<file path="config.mk">
export PLATFORM = ihp-sg13g2
export DESIGN_NAME = host_bus_if
export DESIGN_NICKNAME = d
export VERILOG_FILES = /design/src/rtl/host_bus_if.sv
export SDC_FILE = /design/constraint.sdc
export NUM_CORES = 1
export LEC_CHECK = 0
export BUFFER_PORTS_ARGS = -buffer_cell sg13g2_buf_1
export CORE_UTILIZATION = 47
export CTS_CLUSTER_DIAMETER = 80
export DETAILED_ROUTE_END_ITERATION = 7
export GPL_TIMING_DRIVEN = 0
export PLACE_DENSITY = 0.85
export RECOVER_POWER = 100
export SYNTH_ARGS = -nofsm -noshare
export SYNTH_HDL_FRONTEND = slang
export SYNTH_SLANG_ARGS = --single-unit
</file>
<file path="constraint.sdc">
create_clock -name clk -period 1 [get_ports clk]
set_input_delay 0.1 -clock clk [delete_from_list [all_inputs] [get_ports clk]]
set_output_delay 0.1 -clock clk [all_outputs]
set_load 0.02 [all_outputs]
</file>
<file path="src/rtl/host_bus_if.sv">
// Host-bus front end: synchronises the asynchronous host strobes, issues one
// valid/ready register request per host access and stretches the host cycle via wait_sig.
module host_bus_if #(
    parameter int unsigned SYNC_STAGES  = 2,
    parameter int unsigned WAIT_TIMEOUT = 255
) (
    input  logic       clk,
    input  logic       nrst,
    input  logic       ncs,
    input  logic       nrd,
    input  logic       nwr,
    input  logic [3:0] ext_address,
    input  logic [7:0] ext_data_in,
    output logic [7:0] ext_data_out,
    output logic       wait_sig,
    output logic       req_valid,
    output logic       req_write,
    output logic [3:0] req_addr,
    output logic [7:0] req_wdata,
    input  logic       req_ready,
    input  logic       rsp_valid,
    input  logic [7:0] rsp_rdata,
    output logic       timeout_err
);

    typedef enum logic [1:0] {StIdle, StReq, StWaitRsp, StHold} state_e;

    localparam logic [7:0] TimeoutVal = 8'(WAIT_TIMEOUT);

    logic [SYNC_STAGES-1:0] cs_sync_q, rd_sync_q, wr_sync_q;
    logic                   cs_s, rd_s, wr_s;
    logic                   acc_rd, acc_wr;

    state_e     state_q;
    logic [7:0] cnt_q, cnt_d;
    logic       timeout_hit;
    logic       wait_q, valid_q, write_q, terr_q;
    logic [3:0] addr_q;
    logic [7:0] wdata_q, dout_q;

    // Synchroniser chains idle at 1 so a reset never looks like an active strobe.
    always_ff @(posedge clk or negedge nrst) begin
        if (!nrst) begin
            cs_sync_q <= '1;
            rd_sync_q <= '1;
            wr_sync_q <= '1;
        end else begin
            cs_sync_q <= {cs_sync_q[SYNC_STAGES-2:0], ncs};
            rd_sync_q <= {rd_sync_q[SYNC_STAGES-2:0], nrd};
            wr_sync_q <= {wr_sync_q[SYNC_STAGES-2:0], nwr};
        end
    end

    assign cs_s   = ~cs_sync_q[SYNC_STAGES-1];
    assign rd_s   = ~rd_sync_q[SYNC_STAGES-1];
    assign wr_s   = ~wr_sync_q[SYNC_STAGES-1];
    assign acc_rd = cs_s & rd_s & ~wr_s;
    assign acc_wr = cs_s & wr_s & ~rd_s;

    // Saturating count of cycles spent in REQ and WAIT_RSP, including the current one.
    always_comb begin
        cnt_d       = (cnt_q == 8'hFF) ? cnt_q : cnt_q + 8'd1;
        timeout_hit = (cnt_d == TimeoutVal);
    end

    always_ff @(posedge clk or negedge nrst) begin
        if (!nrst) begin
            state_q <= StIdle;
            cnt_q   <= 8'd0;
            wait_q  <= 1'b0;
            valid_q <= 1'b0;
            write_q <= 1'b0;
            addr_q  <= 4'd0;
            wdata_q <= 8'd0;
            dout_q  <= 8'h00;
            terr_q  <= 1'b0;
        end else begin
            terr_q <= 1'b0;
            case (state_q)
                StIdle: begin
                    if (acc_rd || acc_wr) begin
                        addr_q <= ext_address;
                        if (acc_wr) begin
                            wdata_q <= ext_data_in;
                        end
                        write_q <= acc_wr;
                        cnt_q   <= 8'd0;
                        wait_q  <= 1'b1;
                        valid_q <= 1'b1;
                        state_q <= StReq;
                    end
                end
                StReq: begin
                    cnt_q <= cnt_d;
                    if (req_ready && write_q) begin
                        valid_q <= 1'b0;
                        wait_q  <= 1'b0;
                        state_q <= StHold;
                    end else if (timeout_hit) begin
                        // A read accepted on the timeout cycle is still incomplete: abort.
                        valid_q <= 1'b0;
                        wait_q  <= 1'b0;
                        terr_q  <= 1'b1;
                        if (!write_q) begin
                            dout_q <= 8'hFF;
                        end
                        state_q <= StHold;
                    end else if (req_ready) begin
                        valid_q <= 1'b0;
                        state_q <= StWaitRsp;
                    end
                end
                StWaitRsp: begin
                    cnt_q <= cnt_d;
                    if (rsp_valid) begin
                        dout_q  <= rsp_rdata;
                        wait_q  <= 1'b0;
                        state_q <= StHold;
                    end else if (timeout_hit) begin
                        wait_q  <= 1'b0;
                        terr_q  <= 1'b1;
                        dout_q  <= 8'hFF;
                        state_q <= StHold;
                    end
                end
                StHold: begin
                    if (!(acc_rd || acc_wr)) begin
                        state_q <= StIdle;
                    end
                end
                default: state_q <= StIdle;
            endcase
        end
    end

    assign ext_data_out = dout_q;
    assign wait_sig     = wait_q;
    assign req_valid    = valid_q;
    assign req_write    = write_q;
    assign req_addr     = addr_q;
    assign req_wdata    = wdata_q;
    assign timeout_err  = terr_q;

endmodule

</file>
Word level (Yosys, flattened, before mapping)
Index checks and enable logic that the tools add are counted.
{"block": "op_classes", "mux": 30, "addsub": 1, "eq_ne": 12, "n_reduce_logical": 15, "bitwise": 7}
{"operator": "$mux 8", "n": 7}
{"operator": "$pmux 8 s2", "n": 2}
{"operator": "$eq 8x8->1 const B", "n": 2}
{"operator": "$mux 2", "n": 7}
{"operator": "$mux 1", "n": 10}
{"operator": "$ne 2x2->1 const B", "n": 5}
{"operator": "$add 8x1->8 const B", "n": 1}
{"operator": "$pmux 2 s4", "n": 1}
{"operator": "$reduce_and 2->1", "n": 3}
{"operator": "$reduce_and 3->1", "n": 2}
{"operator": "$reduce_bool 2->1", "n": 3}
{"operator": "$reduce_and 5->1", "n": 1}
{"operator": "$and 1x1->1", "n": 4}
{"operator": "$eq 2x2->1 const B", "n": 2}
{"operator": "$ne 4x4->1 const B", "n": 1}
{"operator": "$pmux 1 s2", "n": 2}
{"operator": "$reduce_and 4->1", "n": 1}
{"operator": "$ne 3x3->1 const B", "n": 1}
{"operator": "$not 1->1", "n": 3}
{"operator": "$pmux 1 s3", "n": 1}
{"operator": "$reduce_bool 3->1", "n": 1}
{"operator": "$eq 2x1->1 const B", "n": 1}
{"operator": "$logic_not 2->1", "n": 1}
{"operator": "$reduce_or 2->1", "n": 1}
{"operator": "2 further kinds", "n": 2}
{"block": "totals", "input_bits": 27, "word_cells": 77, "regBits": 40}

Logic depth before layout (Yosys ltp)
Gate-level depths: netlist of the first run.
{"block": "depth", "ltp_word": 6, "ltp_mapped": 6, "depth_no_buf": 4}

Worst setup path before layout of the first run
No wires, ideal clock.
{"block": "synth_path", "kind": "register to register", "from": "register state_q[0]", "to": "register wdata_q[0], in the netlist req_wdata[0]", "path_buffers": 1, "t_required_ns": 0.878, "setup_slack_ns": 0.028, "setup_time_ns": 0.122, "t_arrival_ns": 0.850, "period_less_slack_ns": 0.972, "path_stages_with_launch": 4, "path_cell_list": "dfrbpq_1 > buf_8 > nor4_2 > mux2_1"}
{"block": "synth_via", "elab_chain_len": 2}
{"element": "from (decl)", "line_no": "34", "rtl": "state_e state_q;"}
{"element": "from (signal assigned)", "line_no": "68", "rtl": "state_q <= StIdle;"}
{"element": "from (signal assigned)", "line_no": "90", "rtl": "state_q <= StReq;"}
{"element": "from (signal assigned)", "line_no": "98", "rtl": "state_q <= StHold;"}
{"element": "$logic_not 2->1", "line_no": "79", "rtl": "case (state_q)"}
{"element": "$reduce_and 3->1 (no source line)"}
{"element": "to (signal assigned)", "line_no": "84", "rtl": "wdata_q <= ext_data_in;"}
{"element": "to (decl)", "line_no": "39", "rtl": "logic [7:0] wdata_q, dout_q;"}
No other way between the ends.
A chain may end at the register's enable or synchronous reset.

Final worst setup path of the first run
{"block": "layout_path", "from": "register state_q[0]", "to": "register dout_q[7], in the netlist ext_data_out[7]"}
{"block": "layout_via", "elab_chain_len": 3}
{"element": "$eq 2x2->1 / $eq 2x1->1 (equally long branches)", "line_no": "79"}
{"element": "$ne 3x3->1 (no source line) (tied with other cells)"}
{"element": "$reduce_and 5->1 (no source line)"}
{"element": "to (signal assigned)", "line_no": "116", "rtl": "dout_q <= rsp_rdata;"}
{"element": "to (decl)", "line_no": "39"}
Parallel ways exist; a longest one is shown, timed or not.

==> results of run 1 <==
==> layout by cell type, fill, tap and decap left out, types with 2 or more instances in the layout <==
| master | netlist | routed |
|---|---|---|
| dlygate4sd3_1 | 0 | 3 |
| dfrbpq_2 | 0 | 5 |
| nor2b_1 | 2 | 2 |
| dfrbpq_1 | 40 | 35 |
| a21oi_1 | 7 | 6 |
| mux2_1 | 12 | 12 |
| inv_1 | 26 | 26 |
| nor2_2 | 1 | 3 |
| buf_2 | 1 | 2 |
| a221oi_1 | 2 | 2 |
| nand2b_1 | 3 | 3 |
| buf_1 | 1 | 69 |
| nand4_1 | 2 | 2 |
| and2_1 | 4 | 4 |
| o21ai_1 | 9 | 9 |
| xor2_1 | 2 | 2 |
| nand2_1 | 11 | 11 |
| buf_8 | 2 | 4 |
| buf_4 | 1 | 10 |
| and4_1 | 2 | 2 |
| a21o_1 | 4 | 4 |
| nor2_1 | 12 | 10 |
| a22oi_1 | 13 | 13 |
==> power by group <==
group | switching, mW | internal, mW | total (mW)
clock network | 0.332 | 0.329 | 0.662
registers | 0.198 | 2.95 | 3.14
logic | 0.936 | 0.772 | 1.71
==> per-layer routing <==
metal | vias up | share of wire [%] | track usage (%)
Metal1 | 749 | - | -
Metal5 | - | 0 | 0
Metal2 | 608 | 61 | 17.0
Metal3 | 16 | 38 | 8.34
Metal4 | 0 | 1.5 | 0
==> worst reg2reg max path, stage by stage (launching register included) <==
cell	delay, ns
dfrbpq_2	0.19
buf_8	0.08
nand2b_1	0.11
nor2_2	0.10
buf_8	0.10
o21ai_1	0.08
buf_4	0.11
a22oi_1	0.09
==> logic make-up (layout without fill, tap and decap cells) <==
logic type                Yosys count  count (layout)
xor gates and xnor gates            2               2
buffers and inverters              31             114
AOI/OAI and AO/OA                  35              35
and+or+nand+nor                    43              43
muxes                              12              12
DFF                                40              40
==> layout make-up <==
type                    instances  area (um2)  area share (%)
flip-flops and latches         40        1970            50.0
multi-input cells              92        1020            25.9
repair buffers                 74         599            15.2
inverters                      26         142            3.60
clock buffers                   9         131            3.32
plain buffers                   5        78.0            1.98
==> stage by stage <==
stage | power (mW) | utilization, % | area (um2) | std cells | TNS [ns]
after floorplan | 4.20 | - | 3180 | 163 | 0
after global placement | 4.65 | 54.8 | 3550 | 213 | -12.58
after detailed placement | 4.73 | 55.8 | 3610 | 222 | -1.41
after CTS | 5.44 | 59.3 | 3840 | 238 | -0.00450
after global routing | 5.81 | 60.8 | 3940 | 246 | -0.227
final | 5.51 | 60.8 | 3940 | 246 | 0
==> registers in the layout, indices dropped and copies added (netlist names), 2 cells and up <==
signal,flops
rd_sync_q,2
ext_data_out,8
cs_sync_q,2
req_addr,4
wr_sync_q,2
state_q,2
req_wdata,8
cnt_q,8
==> final timing paths <==
path / start / to / slack [ns] / cells past startpoint
min reg2reg: rd_sync_q[0] / rd_sync_q[1] / 0.20 / 0
max reg2reg: state_q[0] / ext_data_out[7] / 0.02 / 7
max: state_q[0] / ext_data_out[7] / 0.02 / 7
min in group asynchronous: nrst / state_q[1] / 0.25 / 2
min: rsp_rdata[6] / ext_data_out[6] / 0.04 / 3
max in group asynchronous: nrst / req_wdata[5] / 0.41 / 3
==> timing repair <==
action | in CTS | in global routing
hold buffers | 3 | 0
endpoints found under the setup margin | 24 | 29
setup buffers | 4 | 8
pin swaps | 2 | 9
endpoints found under the hold margin | 3 | 0
resized for setup | 6 | 12
==> PnR_summary.wiki, run 1 <==
{| class="wikitable"
! Metric !! Value
|-
| Worst slew pin tran || 0.222 ns
|-
| Fraction of final layout cells sized beyond drive strength 1 || 11.0%
|-
| CTS H-tree lvls || 3
|-
| Simple logic cell fraction of the synthesized area || 12.3%
|-
| Cell type with the largest total area after synthesis || dfrbpq_1
|-
| Sinks on the clock net || 40
|-
| Vertical die dimension || 117 um
|-
| Fillcell total || 333
|-
| Cell type group with the largest total delay on the critical path || buffers and inverters
|-
| TAP cells || 0
|-
| Number of max-fanout violations in the final report || 0
|-
| Multiplexer fraction of the synthesized cell area || 6.84%
|-
| Sequential area share after synthesis || 61.5%
|-
| Dominant cells by area after synthesis || dfrbpq_1 (62%), mux2_1 (6.8%), inv_1 (4.4%)
|-
| Endpoint type of the worst setup path || register
|-
| Minimum setup slack in the final design || 0.0183 ns
|-
| FMAX || 1.02 GHz
|-
| Routability congestion estimate from global placement || 0.503
|-
| Wirelength, routed || 5.81 mm
|-
| Metal4 WL || 90 um
|-
| Detailed Route Iter0 Violations || 84
|-
| Synth-to-layout area growth || 23.6%
|-
| Worst path slowest cell || dfrbpq_2
|-
| Std-Cell Core Area || 6480 um2
|-
| Via count of the first global-routing pass || 1439
|-
| Flip-flop cell with the highest count after synthesis || dfrbpq_1
|-
| Via count || 1373
|-
| DIE WIDTH || 117 um
|-
| Antenna violations before repair || 0
|-
| Clock Latency Late Sink || 0.23 ns
|-
| Hold Fails Final Rpt || 0
|-
| Avg Cell Area, Syn || 19.5 um2
|-
| Cell repeated most along the worst path || buf_8
|-
| Total of max-cap violations || 0
|-
| Wire length of the first global-routing pass || 9.06 mm
|-
| Worst hold margin || 0.0426 ns
|-
| Grt total ovfl || 0
|-
| Floorplan row count || 21
|-
| Net count of the mapped netlist || 190
|-
| Worst Path Required || 1.09 ns
|-
| Synth cell count leaders || dfrbpq_1 (40), inv_1 (26), a22oi_1 (13)
|-
| Clock buffers created by TritonCTS || 9
|-
| Hold WC Path Type || in -> reg
|-
| Number of DRC violations after detailed routing || 0
|-
| Clk Tree Root Cell || buf_4
|-
| Final ANT Viol Nets || 0
|-
| Post-layout net count || 275
|-
| Post-DR vias/cell || 5.58
|-
| Max-slew violations || 0
|-
| Highest fanout seen on the critical path || 8
|-
| First-pass iteration count of the detailed router || 4
|-
| Largest net degree at the start of global routing || 9
|-
| Port Buffer Count || 50
|-
| Post-synth design cell area || 3180 um2
|-
| Initial core utilization || 49.2%
|-
| CP Class || reg -> reg
|-
| Leak || 182 nW
|-
| Worst-case headroom to the max-slew limit || 91.1%
|-
| Critical-path cell list || buf_8 -> nand2b_1 -> nor2_2 -> buf_8 -> o21ai_1 -> buf_4 -> a22oi_1
|-
| Status || complete, no violations
|-
| Post-synthesis cell count || 163
|-
| Type of element launching the critical path || register
|-
| Area share of the largest cell type after synthesis || 61.5%
|-
| Wire per inst || 23.6 um
|-
| Maximum clock insertion buffer count || 2
|-
| Peak ir drop on the vdd network || 0.00773 V
|-
| Number of primary I/O pins || 51
|-
| CTS tree || done
|-
| Die footprint || 13800 um2
|-
| All-layer global routing usage || 6.05%
|-
| Sum of buffers and inverters on the critical path || 3
|-
| RSZ-0062 raised after global routing || yes
|-
| CTS clk-pin slew, worst paths || 0.04 ns
|-
| Antenna Cells || 0
|-
| Length of routed wiring on Metal2 || 3.52 mm
|-
| Data arrival, critical path || 1.07 ns
|-
| Ratio of final minimum period to clock period || 98.2%
|-
| Setup slack at placement || -0.100 ns
|-
| Worst stage delay on the critical path || 0.19 ns
|-
| Compound-cell area share of the yosys netlist || 11.5%
|-
| Number of warning messages in the yosys log || 1
|-
| Power per unit of standard cell area || 1400 nW/um2
|-
| Dominant combinational cell family by area after synthesis || simple AND/OR/NAND/NOR gates
|-
| Routed wire length on Metal3 || 2.20 mm
|-
| Yosys reg bits || 40
|-
| Number of distinct library cells after synthesis || 27
|-
| Shortest clock period the worst path allows after layout || 0.982 ns
|-
| Placed wire-length estimate after detailed placement || 4.34 mm
|-
| # setup viols final || 0
|-
| Final worst clock skew || 0.00692 ns
|-
| Most frequent cell after synthesis || dfrbpq_1
|-
| Area share of xor/xnor cells in the synthesized design || 0.912%
|}
Note: power is estimated with default switching activity, not from simulation.
==> run 2: changes to the inputs <==
GPL_TIMING_DRIVEN = not set   (was 0)
==> run 2 against run 1 <==
  * Via count down 3.8%
  * Critical endpoint is now ext_data_out[0]
  * Die area unchanged
  * Fmax up 0.95%
  * Clock power down 1%
  * Flip-flop and latch count unchanged
==> PnR_summary.wiki, run 2 (synthesis results as in run 1) <==
{| class="wikitable"
! Metric !! Value
|-
| Initial core utilization || 49.2%
|-
| Floorplan row count || 21
|-
| Fraction of final layout cells sized beyond drive strength 1 || 9.54%
|-
| Post-layout net count || 270
|-
| Placed wire-length estimate after detailed placement || 4.20 mm
|-
| Number of max-fanout violations in the final report || 0
|-
| Clk Tree Root Cell || buf_4
|-
| Final worst clock skew || 0.00563 ns
|-
| Wire length of the first global-routing pass || 8.94 mm
|-
| Routability congestion estimate from global placement || 0.504
|-
| Sequential share of power || 59.8%
|-
| Leak || 187 nW
|-
| Post-place instance area || 3670 um2
|-
| Post-DR vias/cell || 5.48
|-
| Wire per inst || 22.3 um
|-
| DIE WIDTH || 117 um
|-
| Synth-to-layout area growth || 20.3%
|-
| Port Buffer Count || 50
|-
| Die footprint || 13800 um2
|-
| Maximum clock insertion buffer count || 2
|-
| Clock buffers created by TritonCTS || 9
|-
| CTS clk-pin slew, worst paths || 0.04 ns
|-
| Type of element launching the critical path || register
|-
| Power spent charging and discharging nets || 1.41 mW
|-
| Endpoint type of the worst setup path || register
|-
| Cell area after layout || 3830 um2
|-
| Largest net degree at the start of global routing || 9
|-
| Sw Share || 26.6%
|-
| Sinks on the clock net || 40
|-
| TAP cells || 0
|-
| Shortest clock period the worst path allows after layout || 0.972 ns
|-
| Hold Fails Final Rpt || 0
|-
| Via count of the first global-routing pass || 1424
|-
| Max-slew violations || 0
|-
| Total of max-cap violations || 0
|-
| CTS H-tree lvls || 3
|-
| Status || complete, no violations
|-
| Ratio of final minimum period to clock period || 97.2%
|-
| FMAX || 1.03 GHz
|-
| Grt total ovfl || 0
|-
| Final ANT Viol Nets || 0
|-
| Power per unit of standard cell area || 1380 nW/um2
|-
| Number of primary I/O pins || 51
|-
| Share of total power in the clock network || 12.3%
|-
| Wirelength, routed || 5.36 mm
|-
| Worst slew pin tran || 0.239 ns
|-
| Most common cell after layout, fill and taps aside || buf_1
|-
| CP Class || reg -> reg
|-
| Hold WC Path Type || in -> reg
|-
| Vertical die dimension || 117 um
|-
| Highest fanout seen on the critical path || 8
|-
| All-layer global routing usage || 5.87%
|-
| Share of power burned in combinational logic || 27.8%
|-
| Pint || 3.89 mW
|-
| Via count || 1321
|-
| Commonest non-fill, non-tap cells in the layout || buf_1 (65), dfrbpq_1 (37), inv_1 (26)
|-
| Antenna Cells || 0
|-
| Combined area of the multi-input logic cells || 1010 um2
|-
| RSZ-0062 raised after global routing || yes
|-
| Clock Latency Late Sink || 0.22 ns
|-
| Detailed Route Iter0 Violations || 97
|-
| Std-Cell Core Area || 6480 um2
|-
| Worst-case headroom to the max-slew limit || 90.5%
|-
| Storage cell area || 1970 um2
|-
| Peak ir drop on the vdd network || 0.00994 V
|-
| Setup slack at placement || 0.0377 ns
|-
| Number of DRC violations after detailed routing || 0
|-
| First-pass iteration count of the detailed router || 4
|-
| CTS tree || done
|-
| Minimum setup slack in the final design || 0.0276 ns
|-
| Fillcell total || 334
|-
| # setup viols final || 0
|-
| Worst Path Required || 1.09 ns
|-
| Antenna violations before repair || 0
|-
| Data arrival, critical path || 1.06 ns
|}
[run 2: changes by cell type in the layout (fill, tap and decap cells not counted), sizes merged]
cell  previous run  this run
buf             85        80
[run 2: final timing paths]
kind                               from              end  slack (ns)  cells after the start
min in group asynchronous          nrst  ext_data_out[3]        0.19                      1
max                          state_q[1]  ext_data_out[0]        0.03                      6
max reg2reg                  state_q[1]  ext_data_out[0]        0.03                      6
min reg2reg                wr_sync_q[0]     wr_sync_q[1]        0.19                      0
min                        rsp_rdata[4]  ext_data_out[4]        0.05                      3
max in group asynchronous          nrst         wait_sig        0.38                      3
[run 2: metrics by stage]
stage / hold WS (ns) / util (%) / total power, mW / instances / TNS (ns)
floorplan: 0.151 / - / 4.20 / 163 / 0
global placement: 0.184 / 56.6 / 4.61 / 228 / 0
detailed placement: 0.184 / 56.6 / 4.65 / 228 / 0
CTS: 0.0402 / 59.4 / 5.31 / 240 / 0
global route: 0.0322 / 59.2 / 5.61 / 241 / -0.130
finish: 0.0479 / 59.2 / 5.30 / 241 / 0
[run 2: area by class of cell]
class / count / area share (%)
Timing Repair Buffer: 74 / 15.2
Clock buffer: 9 / 3.41
Sequential cell: 40 / 51.3
Multi-Input combinational cell: 92 / 26.5
Inverter: 26 / 3.69
[run 2: critical path, cell delays in order, from the launching register on]
cell	delay, ns
dfrbpq_2	0.22
buf_1	0.10
nand2b_1	0.11
o21ai_1	0.11
o21ai_1	0.09
buf_4	0.11
a22oi_1	0.09
[run 2: per-layer routing]
| metal | vias to the layer above | routed length, um | global-route usage, % |
|---|---|---|---|
| Metal5 | - | 0 | 0 |
| Metal4 | 0 | 65 | 0 |
| Metal3 | 18 | 2060 | 8.05 |
| Metal2 | 567 | 3240 | 16.6 |
| Metal1 | 736 | - | - |
[run 2: power groups by stage]
stage          Combinational (mW)  Sequential (mW)  Clock (mW)
6_report                     1.47             3.17       0.653
5_1_grt                      1.64             3.24       0.729
4_1_cts                      1.47             3.17       0.671
3_5_place_dp                 1.46             3.19           0
3_3_place_gp                 1.43             3.18           0
2_1_floorplan               0.806             3.39           0
[run 2: repair_timing]
| action | CTS | global route |
|---|---|---|
| setup endpoints to repair | 0 | 19 |
| endpoints found under the hold margin | 3 | 0 |
| hold buffers | 3 | 0 |
| gates resized for setup | 0 | 7 |
| setup buffers | 0 | 1 |
==> run 3: changes to the inputs <==
CORE_UTILIZATION = 45   (was 47)
PLACE_DENSITY = 0.82   (was 0.85)
clock period = 0.8 ns   (was 1 ns; I/O delays follow)
==> run 3 against run 2 <==
  * The flow now finishes with violations (negative setup slack)
  * Fmax grew 7.2%
  * Combinational power grew 46%
  * Critical path depth is the same
  * Non-clock buffer count grew 22
  * Utilization grew 2.9 points
  * Via count grew 6.4%
  * Critical path type unchanged
  * Largest power group unchanged
  * Highest routed layer unchanged
==> PnR_summary.wiki, run 3 (synthesis results as in run 1) <==
{| class="wikitable"
! Metric !! Value
|-
| Status || complete, but fails checks
|-
| Failing checks || negative setup slack
|-
| CTS tree || done
|-
| Capture point of the critical path || ext_data_out[1]
|-
| CP Launch Point || cnt_q[7]
|-
| Highest fanout seen on the critical path || 8
|-
| Peak ir drop on the vdd network || 0.0134 V
|-
| Final worst clock skew || 0.00474 ns
|-
| Share of total power in the clock network || 13.2%
|-
| Sw Share || 26.9%
|-
| Hold Fails Final Rpt || 0
|-
| Final total power || 7.02 mW
|-
| All-layer global routing usage || 5.96%
|-
| Setup slack at placement || -0.116 ns
|-
| Share of power burned in combinational logic || 30.6%
|-
| Shortest clock period the worst path allows after layout || 0.907 ns
|-
| Worst hold margin || 0.0222 ns
|-
| Floorplan row count || 21
|-
| Synth-to-layout area growth || 29.2%
|-
| Grt total ovfl || 0
|-
| Fraction of final layout cells sized beyond drive strength 1 || 14.9%
|-
| Number of max-fanout violations in the final report || 0
|-
| Endpoint type of the worst setup path || register
|-
| Placed wire-length estimate after detailed placement || 4.28 mm
|-
| Minimum setup slack in the final design || -0.107 ns
|-
| Largest net degree at the start of global routing || 9
|-
| Hold WC Path Type || in -> reg
|-
| Worst reg-to-reg path cell count || 6
|-
| Worst-case headroom to the max-slew limit || 91.6%
|-
| Std-Cell Core Area || 6630 um2
|-
| # setup viols final || 34
|-
| Routed wire length on Metal3 || 2.23 mm
|-
| DIE WIDTH || 119 um
|-
| Initial core utilization || 48.0%
|-
| Total of max-cap violations || 0
|-
| Vertical die dimension || 119 um
|-
| Number of DRC violations after detailed routing || 0
|-
| Wirelength, routed || 5.71 mm
|-
| CTS clk-pin slew, worst paths || 0.04 ns
|-
| CP Class || reg -> reg
|-
| Most common cell after layout, fill and taps aside || buf_1
|-
| First-pass iteration count of the detailed router || 4
|-
| Worst slew pin tran || 0.211 ns
|-
| Routability congestion estimate from global placement || 0.511
|-
| Die footprint || 14200 um2
|-
| Slack of the worst reg-to-reg path || -0.11 ns
|-
| Reg-to-Reg Start || cnt_q[7]
|-
| Post-layout net count || 292
|-
| Via count of the first global-routing pass || 1545
|-
| Fillcell total || 328
|-
| Post-DR vias/cell || 5.22
|-
| Antenna violations before repair || 0
|-
| Antenna Cells || 0
|-
| Storage cell area || 1970 um2
|-
| Detailed Route Iter0 Violations || 67
|-
| Combined area of the multi-input logic cells || 1050 um2
|-
| Maximum clock insertion buffer count || 2
|-
| Commonest non-fill, non-tap cells in the layout || buf_1 (91), dfrbpq_1 (32), inv_1 (25)
|-
| Sinks on the clock net || 40
|-
| Sequential share of power || 56.2%
|-
| Length of routed wiring on Metal2 || 3.34 mm
|-
| Clk Tree Root Cell || buf_4
|-
| Type of element launching the critical path || register
|-
| RSZ-0062 raised after global routing || yes
|-
| Ratio of final minimum period to clock period || 113%
|-
| Wire per inst || 21.2 um
|-
| Via count || 1405
|-
| Port Buffer Count || 50
|-
| Pint || 5.13 mW
|-
| FMAX || 1.10 GHz
|-
| Number of primary I/O pins || 51
|-
| Clock buffers created by TritonCTS || 9
|-
| Clock Latency Late Sink || 0.22 ns
|-
| Power spent charging and discharging nets || 1.89 mW
|-
| CTS H-tree lvls || 3
|-
| Metal4 WL || 143 um
|-
| Data arrival, critical path || 1.00 ns
|-
| Power per unit of standard cell area || 1710 nW/um2
|-
| Max-slew violations || 0
|-
| Leak || 183 nW
|-
| Endpoint of the lowest-slack register-to-register path || ext_data_out[1]
|-
| Worst Path Required || 0.89 ns
|-
| TAP cells || 0
|-
| Final ANT Viol Nets || 0
|-
| Wire length of the first global-routing pass || 9.29 mm
|}
## run 3: changes by cell type in the layout (fill, tap and decap cells not counted), moves of 2 or more
cell / delta
a21oi_1: -3
a21oi_2: +3
buf_1: +26
buf_4: +2
dfrbpq_1: -5
dfrbpq_2: +5
nand2_1: -3
nand2_2: +3
nor2_1: -2
nor2_2: +2
## run 3: metal layers
layer | share of wire, % | vias to the layer above | track usage (%)
Metal1 | - | 789 | -
Metal2 | 58 | 592 | 15.9
Metal3 | 39 | 24 | 8.79
Metal4 | 2.5 | 0 | 0
Metal5 | 0 | - | 0
## run 3: timing repair
| action | in CTS | in global routing |
|---|---|---|
| pin swaps | 20 | 9 |
| endpoints found under the hold margin | 3 | 0 |
| setup buffers | 6 | 6 |
| gates resized for setup | 13 | 5 |
| setup endpoints to repair | 34 | 34 |
| hold buffers | 3 | 0 |
## run 3: stage by stage
step / util (%) / setup TNS, ns / area, um2 / cells
floorplan: - / -2.57 / 3200 / 163
global placement: 57.4 / -1.43 / 3810 / 241
detailed placement: 57.4 / -2.46 / 3810 / 241
CTS: 61.9 / -2.04 / 4100 / 264
global route: 62.1 / -4.36 / 4120 / 269
finish: 62.1 / -2.09 / 4120 / 269
## run 3: worst min path at each step
stage	start	to	slack, ns	cells after the start
final	rsp_rdata[2]	ext_data_out[2]	0.02	3
after detailed placement	wr_sync_q[0]	wr_sync_q[1]	0.18	0
after CTS	rsp_rdata[2]	ext_data_out[2]	0.01	3
after global placement	cs_sync_q[0]	cs_sync_q[1]	0.18	0
after floorplan	ncs	cs_sync_q[0]	0.13	1
after global routing	rsp_rdata[7]	ext_data_out[7]	0.003	3
## run 3: area by class of cell
class | instances | area share [%]
Timing Repair Buffer | 96 | 18.7
Clock buffer | 15 | 4.23
Inverter | 26 | 3.48
Sequential cell | 40 | 48.0
Multi-Input combinational cell | 92 | 25.6
## run 3: critical path, cell delays in order (launching register included)
cell	delay, ns
dfrbpq_2	0.19
nand4_1	0.11
buf_2	0.11
nor3_2	0.10
o21ai_1	0.08
buf_4	0.10
a22oi_1	0.09
## run 3: power groups by stage
stage,registers [mW],logic [mW],clock network [mW]
floorplan,4.24,1.03,0
global placement,3.95,1.94,0
detailed placement,3.97,1.99,0
CTS,3.96,2.09,0.956
global route,4.01,2.38,1.04
finish,3.94,2.14,0.929
